--- config.mk ---
export PLATFORM = asap7
export DESIGN_NAME = serial_subtractor
export DESIGN_NICKNAME = d
export VERILOG_FILES = /design/src/rtl/serial_subtractor.sv
export SDC_FILE = /design/constraint.sdc
export NUM_CORES = 1
export LEC_CHECK = 0
export ABC_AREA = 0
export BUFFER_PORTS_ARGS = -buffer_cell BUFx2_ASAP7_75t_R
export CORE_MARGIN = 1.5
export CORE_UTILIZATION = 55
export CORNER = TC
export CTS_BUF_LIST = BUFx2_ASAP7_75t_R
export DETAILED_ROUTE_END_ITERATION = 16
export GPL_ROUTABILITY_DRIVEN = 1
export GPL_TIMING_DRIVEN = 0
export PLACE_DENSITY_LB_ADDON = 0.25
export REMOVE_ABC_BUFFERS = 1
export SLEW_MARGIN = 40
export SYNTH_ARGS = -nofsm -noshare
export SYNTH_HDL_FRONTEND = slang
export SYNTH_SLANG_ARGS = --single-unit
--- constraint.sdc ---
# times in ps, capacitances in fF
create_clock -name clk -period 398 [get_ports clk]
set_clock_uncertainty 20 [all_clocks]
set_input_delay 99.5 -clock clk [delete_from_list [all_inputs] [get_ports clk]]
set_output_delay 99.5 -clock clk [all_outputs]
set_load 2 [all_outputs]
--- src/rtl/serial_subtractor.sv ---
`default_nettype none
// ============================================================================
//  Module      : serial_subtractor
//  Description : Bit-serial a - b, one difference bit per clock, LSB first,
//                through a single registered full-subtractor stage.
//  Revision    : 1.0 - initial release
// ============================================================================
module serial_subtractor #(
    parameter int WIDTH = 8
) (
    input  logic             clk,
    input  logic             rst,
    input  logic             start,
    input  logic [WIDTH-1:0] a,
    input  logic [WIDTH-1:0] b,
    output logic             busy,
    output logic             done,
    output logic [WIDTH-1:0] diff,
    output logic             borrow_out
);

    localparam int c_cnt_w = $clog2(WIDTH) + 1;
    localparam logic [c_cnt_w-1:0] c_last = c_cnt_w'(WIDTH - 1);

    typedef enum logic [1:0] {
        S_IDLE = 2'd0,
        S_RUN  = 2'd1,
        S_DONE = 2'd2
    } state_t;

    state_t             r_state;
    logic [WIDTH-1:0]   r_a_sh;
    logic [WIDTH-1:0]   r_b_sh;
    logic [WIDTH-1:0]   r_diff_sh;
    logic [WIDTH-1:0]   r_diff;
    logic [c_cnt_w-1:0] r_cnt;
    logic               r_bin;
    logic               r_borrow;
    logic               r_busy;
    logic               r_done;

    logic               w_x;
    logic               w_y;
    logic               w_d;
    logic               w_bnext;
    logic [WIDTH-1:0]   w_diff_next;

    // Full-subtractor cell on the current LSBs of the operand shifters.
    assign w_x         = r_a_sh[0];
    assign w_y         = r_b_sh[0];
    assign w_d         = w_x ^ w_y ^ r_bin;
    assign w_bnext     = (~w_x & w_y) | (~(w_x ^ w_y) & r_bin);
    assign w_diff_next = {w_d, r_diff_sh[WIDTH-1:1]};

    always_ff @(posedge clk) begin
        if (rst) begin
            r_state   <= S_IDLE;
            r_a_sh    <= '0;
            r_b_sh    <= '0;
            r_diff_sh <= '0;
            r_diff    <= '0;
            r_cnt     <= '0;
            r_bin     <= 1'b0;
            r_borrow  <= 1'b0;
            r_busy    <= 1'b0;
            r_done    <= 1'b0;
        end else begin
            case (r_state)
                S_IDLE, S_DONE: begin
                    r_done <= 1'b0;
                    if (start) begin
                        r_a_sh  <= a;
                        r_b_sh  <= b;
                        r_bin   <= 1'b0;
                        r_cnt   <= '0;
                        r_busy  <= 1'b1;
                        r_state <= S_RUN;
                    end else begin
                        r_busy  <= 1'b0;
                        r_state <= S_IDLE;
                    end
                end
                S_RUN: begin
                    r_bin     <= w_bnext;
                    r_diff_sh <= w_diff_next;
                    r_a_sh    <= {1'b0, r_a_sh[WIDTH-1:1]};
                    r_b_sh    <= {1'b0, r_b_sh[WIDTH-1:1]};
                    r_cnt     <= r_cnt + c_cnt_w'(1);
                    // Result registers change only here, so outputs never show a partial value.
                    if (r_cnt == c_last) begin
                        r_diff   <= w_diff_next;
                        r_borrow <= w_bnext;
                        r_busy   <= 1'b0;
                        r_done   <= 1'b1;
                        r_state  <= S_DONE;
                    end
                end
                default: begin
                    r_busy  <= 1'b0;
                    r_done  <= 1'b0;
                    r_state <= S_IDLE;
                end
            endcase
        end
    end

    assign busy       = r_busy;
    assign done       = r_done;
    assign diff       = r_diff;
    assign borrow_out = r_borrow;

endmodule
`default_nettype wire

* After elaboration in Yosys (flattened, before gate mapping)
Index checks and enable logic that the tools add are counted.
** Storage, ports and cells
- Output and inout port bits :: 11
- Flip-flop bits (word level) :: 42
- Input bits :: 19
- Logic and storage cells :: 44
** Cells by class
- Reduce and logical (&&, ||, !) cells :: 6
- Equality and inequality tests :: 5
- Bitwise gates (word level) :: 8
- Add/subtract/negate cells :: 1
- Muxes and demuxes :: 14
** Operators by type and width (count)
- $pmux W8 S2 :: 2
- $mux W8 :: 2
- $pmux W4 S2 :: 1
- $add A4 B1 Y4 const B :: 1
- $eq A4 B3 Y1 const B :: 1
- $mux W1 :: 4
- $mux W4 :: 1
- $ne A2 B2 Y1 const B :: 2
- $pmux W1 S2 :: 2
- $pmux W2 S2 :: 1
- $reduce_and A2 Y1 :: 2
- $reduce_or A2 Y1 :: 2
- $not A1 Y1 :: 3
- $and A1 B1 Y1 :: 2
- $eq A2 B1 Y1 const B :: 1
- $eq A2 B2 Y1 const B :: 1
- $logic_not A2 Y1 :: 1
- $mux W2 :: 1
- $reduce_bool A2 Y1 :: 1
- $xor A1 B1 Y1 :: 2
- $or A1 B1 Y1 :: 1

* Longest topological paths before layout
Gate-level depths: netlist of the first run.
- Depth in word-level cells :: 5
- Mapped depth :: 5
- Depth with buffers taken out :: 5

* Worst setup path after synthesis of the first run
OpenSTA, ideal clock, no wires.
- Path kind :: in2reg
- Start point :: input rst
- End point :: register r_cnt[2]
- Arrival time :: 215.3 ps
- Setup time :: 20.6 ps
- Buffers on the path :: 2
- Stages :: 4
- Path slack :: 142.1 ps
- Required time :: 357.4 ps
- Path through :: BUFx2 -> INVx1 -> BUFx2 -> AND4x1
** RTL lines
- start: declaration :: RTL line 12 : input logic rst,
- end signal: assignment :: RTL line 88 : r_cnt <= r_cnt + c_cnt_w'(1);
- end: declaration :: RTL line 36 : logic [c_cnt_w-1:0] r_cnt;
No word-level cell between the ends.

* Worst setup path after layout of the first run
- Start point :: register r_busy, in the netlist busy
- End point :: output busy
** RTL lines
- start: declaration :: RTL line 39 : logic r_busy;
- start signal: assignment :: RTL line 65 : r_busy <= 1'b0;
- start signal: assignment :: RTL line 76 : r_busy <= 1'b1;
- start signal: assignment :: RTL line 79 : r_busy <= 1'b0;
- end: declaration :: RTL line 16 : output logic busy,
No word-level cell between the ends.

==> results of run 1 <==
==> worst max-delay path by stage <==
stage | start | to | depth (start not counted)
floorplan | r_state[1] | diff[1] | 3
global placement | r_state[1] | diff[3] | 3
detailed placement | busy | busy | 2
CTS | busy | busy | 2
global route | busy | busy | 2
finish | busy | busy | 2
==> area by class of cell <==
cell class | instances | share of cell area [%]
well taps | 50 | 4.89
repair buffers | 29 | 7.08
inverters | 36 | 5.37
clock inverters | 3 | 0.586
flip-flops and latches | 40 | 39.2
clock buffers | 5 | 1.22
multi-input cells | 102 | 41.7
==> critical path: cells and delay by family (launching register included) <==
kind,cells,cell delay [ps]
DFF,1,108
buffers and inverters,2,99
==> cell usage in the layout (no fill, tap or decap) <==
cell       n
AND2x2     2
AND3x1    12
AND4x1     2
AND4x2     1
AND5x1     2
AO31x2     1
AO32x1    15
AOI211x1   9
AOI221x1   7
BUFx2     34
DFFHQNx1  38
DFFHQNx2   2
FAx1       1
INVx1     35
INVx2      3
INVx3      1
NAND2x1    2
NOR2x1     3
NOR3x1     1
OA211x2   20
OA21x2    20
OA31x2     1
OR3x1      2
OR4x1      1
==> power by group through the flow <==
stage | combinational, uW | clock (uW) | sequential, uW
final | 30.3 | 53.5 | 130
after global routing | 31.8 | 57.0 | 131
after CTS | 30.2 | 54.0 | 130
after detailed placement | 30.1 | 0 | 136
after global placement | 29.5 | 0 | 136
after floorplan | 23.0 | 0 | 135
==> cells in the mapped netlist, drive strengths merged <==
| master | number | share of area (%) |
|---|---|---|
| NOR2 | 3 | 0.97 |
| AOI221 | 7 | 5.3 |
| BUF | 19 | 5.5 |
| AO32 | 15 | 6.4 |
| OA211 | 20 | 8.6 |
| AND4 | 3 | 1.2 |
| NAND2 | 2 | 0.64 |
| OR4 | 1 | 0.38 |
| NOR3 | 1 | 0.59 |
| DFFHQN | 40 | 43 |
| FA | 1 | 0.75 |
| AND2 | 2 | 0.64 |
| OA21 | 20 | 7.5 |
| AOI211 | 9 | 5.8 |
| OA31 | 1 | 0.80 |
| INV | 36 | 5.8 |
| AND3 | 12 | 3.9 |
| OR3 | 2 | 0.64 |
| AND5 | 2 | 0.86 |
| AO31 | 1 | 0.86 |
==> per-layer routing <==
metal | vias to the layer above | routed length (um) | share of wire, %
M1 | 744 | - | -
M3 | 102 | 231 | 48
M4 | 23 | 31 | 6.4
M2 | 1022 | 195 | 40
M5 | 0 | 24 | 5.0
M6 | 0 | 0 | 0
M7 | - | 0 | 0
==> flip-flops by register name (all words and copies together) (netlist names) <==
| register | count |
|---|---|
| r_a_sh | 8 |
| done | 1 |
| diff | 8 |
| r_b_sh | 8 |
| borrow_out | 1 |
| r_cnt | 4 |
| busy | 1 |
| r_state | 1 |
| r_bin | 1 |
| r_diff_sh | 7 |
==> logic make-up (layout without fill, tap and decap cells) <==
logic type / after synthesis / in the layout / synth area share, %
AO/OA/AOI/OAI: 73 / 73 / 35.2
adder cells (fa/ha/maj): 1 / 1 / 0.751
buffers and inverters: 55 / 73 / 11.3
flip-flops: 40 / 40 / 42.9
AND/OR/NAND/NOR: 28 / 28 / 9.76
==> per-stage QoR <==
stage                     worst slack (ps)  std cells  util (%)  hold WS (ps)  TNS, ps
after global placement               -7.90        257      62.2          37.8    -65.1
after global routing                  3.14        265      63.5          37.9        0
after floorplan                       46.7        178         -          34.4        0
after CTS                             15.8        265      63.5          37.2        0
final                                 12.5        265      63.5          36.7        0
after detailed placement              22.1        257      62.3          37.8        0
==> timing repair <==
| item | 4_1_cts | 5_1_grt |
|---|---|---|
| gates resized for setup | 2 | 0 |
| setup buffers | 0 | 0 |
| setup endpoints to repair | 1 | 0 |
==> results.json, run 1 <==
{
  "power_uw": 214,
  "critPathKind": "reg2out",
  "grt_start_max_net_pins": 33,
  "hold_buffers": 0,
  "fmax_ghz": 2.59,
  "dr.pass1.iters": 2,
  "gr-total-overflow": 0,
  "yosysSeqAreaShare_pct": 42.9,
  "design_area_sq_um": 29.8,
  "power.density_mw_per_mm2": 7180,
  "avgViaCountPerCell": 7.14,
  "min_delay_path_depth": 1,
  "area_growth_pct": 9.82,
  "period_needed_ps": 386,
  "p_leak_uw": 0.0245,
  "seq_area_sq_um": 11.7,
  "r2r_end": "diff[4]",
  "initialDrtViolationCount": 34,
  "cts_root_buffer": "BUFx2",
  "htreeDepth": 2,
  "die-area_sq_um": 101,
  "r2r_start": "r_state[1]",
  "grt.m3_usage_pct": 11.2,
  "clk_pin_slew_ps": 39,
  "fin_nets": 234,
  "slew_headroom_pct": 51.3,
  "gr-usage-m2_pct": 13.5,
  "hpwl_um": 311,
  "cp_slowest_cell": "DFFHQNx2",
  "p_sw_share_pct": 27.4,
  "final.period_utilization_pct": 96.9,
  "crit_path_end_kind": "primary output",
  "synthCells": 197,
  "p_switching_uw": 58.8,
  "io_pins": 30,
  "grt_pass1_vias": 1742,
  "drc": 0,
  "core_sq_um": 47.0,
  "p_int_uw": 156,
  "critPathLaunchType": "flop",
  "cp.arrival_ps": 266,
  "min_to": "r_diff_sh[2]",
  "outcome": "completed",
  "grt_pass1_wl_um": 798,
  "io_buffers": 29,
  "power_frac_seq_pct": 60.9,
  "start_util_pct": 57.8,
  "r2r_cells": 3,
  "cpPeakStageDelay_ps": 108,
  "rsz0062_at_grt": "false",
  "rows": 25,
  "r2r_setup_slack_ps": 26,
  "crit_chain": "INVx3 > BUFx2",
  "drive_above_1_share_pct": 39.5,
  "grtUsageTotal_pct": 5.95,
  "synth_area_per_cell_sq_um": 0.138,
  "clockBufferDepth": 2,
  "ys_ff_latch": 40,
  "min_path_type": "reg2reg",
  "antenna_left": 0,
  "route.vias.total": 1891,
  "crit_fanout": 32,
  "syn_area_sq_um": 27.2,
  "cts_sinks": 40,
  "cts_tree": "done",
  "gp_congestion": 0.497,
  "required_ps": 279,
  "die_x_um": 10.0,
  "num_antenna_cells": 0,
  "wl_per_cell_um": 1.82,
  "dpl-instance-area_sq_um": 29.3,
  "combPwrFrac_pct": 14.2,
  "dieHeight_um": 10.0,
  "numCtsBuffers": 5,
  "worst_slew_pin_slew_ps": 156,
  "multi_input_area_sq_um": 12.4,
  "drt-total-wl_um": 482,
  "power_frac_clock_pct": 25.0,
  "hp-start": "r_diff_sh[2]",
  "busiest_layer": "M2",
  "grtUsagem4_pct": 1.99,
  "clock_latency_ps": 53,
  "yosysWarnings": 1,
  "ir_drop_uv": 1530,
  "fill_cells": 264,
  "finalSetupViolations": 0,
  "netlist-cell-type-count": 24,
  "drv_slew": 0,
  "maxCapViolCount": 0,
  "hold_viol": 0
}
Power figures use the tool's default switching activity.
==> inputs of run 2 (changes only) <==
- CORE_ASPECT_RATIO: default -> 0.75
- REMOVE_ABC_BUFFERS: 1 -> default
==> run 2 against run 1 <==
Global-route usage is 0.44 points higher. Worst setup slack better by 55 ps. Sequential power hardly changed. Via count is 4.5% higher.
==> results.json, run 2 (synthesized netlist as in run 1, its figures left out) <==
{
  "outcome": "completed",
  "grt_pass1_vias": 1829,
  "final.period_utilization_pct": 83.1,
  "finalSetupTns_ps": 0,
  "period_needed_ps": 331,
  "drt-total-wl_um": 517,
  "core_sq_um": 48.1,
  "cts_sinks": 40,
  "critPathKind": "reg2out",
  "gp_congestion": 0.498,
  "cp.arrival_ps": 211,
  "wl_per_cell_um": 1.87,
  "die-area_sq_um": 101,
  "power.density_mw_per_mm2": 7090,
  "layout_commonest_cell": "BUFx2",
  "drv_slew": 0,
  "fin_nets": 252,
  "crit_path_end_kind": "primary output",
  "crit_fanout": 10,
  "io_buffers": 28,
  "grt_start_max_net_pins": 14,
  "postCtsSetupBuffers": 0,
  "power_frac_clock_pct": 25.7,
  "numCtsBuffers": 5,
  "dieHeight_um": 9.09,
  "num_antenna_cells": 0,
  "power_frac_seq_pct": 58.4,
  "combPwrFrac_pct": 15.9,
  "die_x_um": 11.1,
  "drive_above_1_share_pct": 43.3,
  "critPathLaunchType": "flop",
  "htreeDepth": 2,
  "start_util_pct": 56.5,
  "area_growth_pct": 14.4,
  "dr.pass1.iters": 2,
  "finalWorstSetupSlack_ps": 67.4,
  "hold_buffers": 0,
  "io_pins": 30,
  "p_int_uw": 159,
  "hold_viol": 0,
  "clk_pin_slew_ps": 37,
  "cts_tree": "done",
  "rsz0062_at_grt": "false",
  "syn_nets": 217,
  "maxCapViolCount": 0,
  "route.vias.total": 1977,
  "antenna_left": 0,
  "ir_drop_uv": 2700,
  "drc": 0,
  "mostFrequentLayoutCells": "BUFx2, DFFHQNx1, INVx1, OA211x2, OA21x2",
  "fmax_ghz": 3.02,
  "p_leak_uw": 0.0266,
  "initialDrtViolationCount": 73,
  "pre_cts_slack_ps": 126,
  "gr-total-overflow": 0,
  "rows": 22,
  "grtUsageTotal_pct": 6.40,
  "final_core_util_pct": 64.6,
  "clockBufferDepth": 2,
  "hpwl_um": 374,
  "required_ps": 279,
  "p_switching_uw": 61.7,
  "clock_latency_ps": 54,
  "avgViaCountPerCell": 7.14,
  "p_sw_share_pct": 28.0,
  "grt_pass1_wl_um": 821,
  "finalSetupViolations": 0,
  "min_path_type": "reg2reg",
  "slew_headroom_pct": 76.5,
  "cts_root_buffer": "BUFx2",
  "ctsResizeCount": 0,
  "worst_slew_pin_slew_ps": 75.2
}
run 2: through the flow:
step | hold slack (ps) | instance area [sq um] | cells | total power (uW)
after global placement | 37.6 | 30.5 | 269 | 169
after global routing | 38.7 | 31.1 | 277 | 226
after CTS | 37.3 | 31.1 | 277 | 221
after floorplan | 35.4 | 27.2 | 197 | 162
final | 36.9 | 31.1 | 277 | 220
after detailed placement | 37.4 | 30.5 | 269 | 169
run 2: critical path: stages, from the launching register on:
cell and delay [ps]:
DFFHQNx1 56, BUFx3 28, INVx2 16, BUFx3 29, BUFx2 26
run 2: cell type report:
class	instances	area (sq um)
flip-flops and latches	40	11.7
plain buffers	19	1.49
multi-input cells	102	12.4
repair buffers	28	2.04
well taps	44	1.28
clock buffers	5	0.365
inverters	36	1.59
fillers	271	17.0
clock inverters	3	0.219
run 2: power groups by stage:
stage               Combinational [uW]  Sequential, uW  Clock, uW
finish                            35.1             129       56.5
CTS                               34.9             129       57.1
global placement                  34.7             134          0
global route                      36.7             129       60.5
detailed placement                34.9             134          0
floorplan                         28.3             134          0
run 2: path summary, 6_finish.rpt:
path | slack (ps) | to | cells past startpoint | from
setup / recovery | 67 | busy | 4 | busy
hold / removal | 37 | r_diff_sh[1] | 1 | r_diff_sh[1]
setup reg to reg | 152 | diff[1] | 4 | r_cnt[0]
hold reg to reg | 37 | r_diff_sh[1] | 1 | r_diff_sh[1]
run 2: per-layer routing:
layer,up-vias,wire length [um],track usage (%)
M1,780,-,-
M2,1067,230,15.4
M3,106,221,11.1
M4,24,46,2.19
M5,0,19,2.54
M6,0,0,0
M7,-,0,0
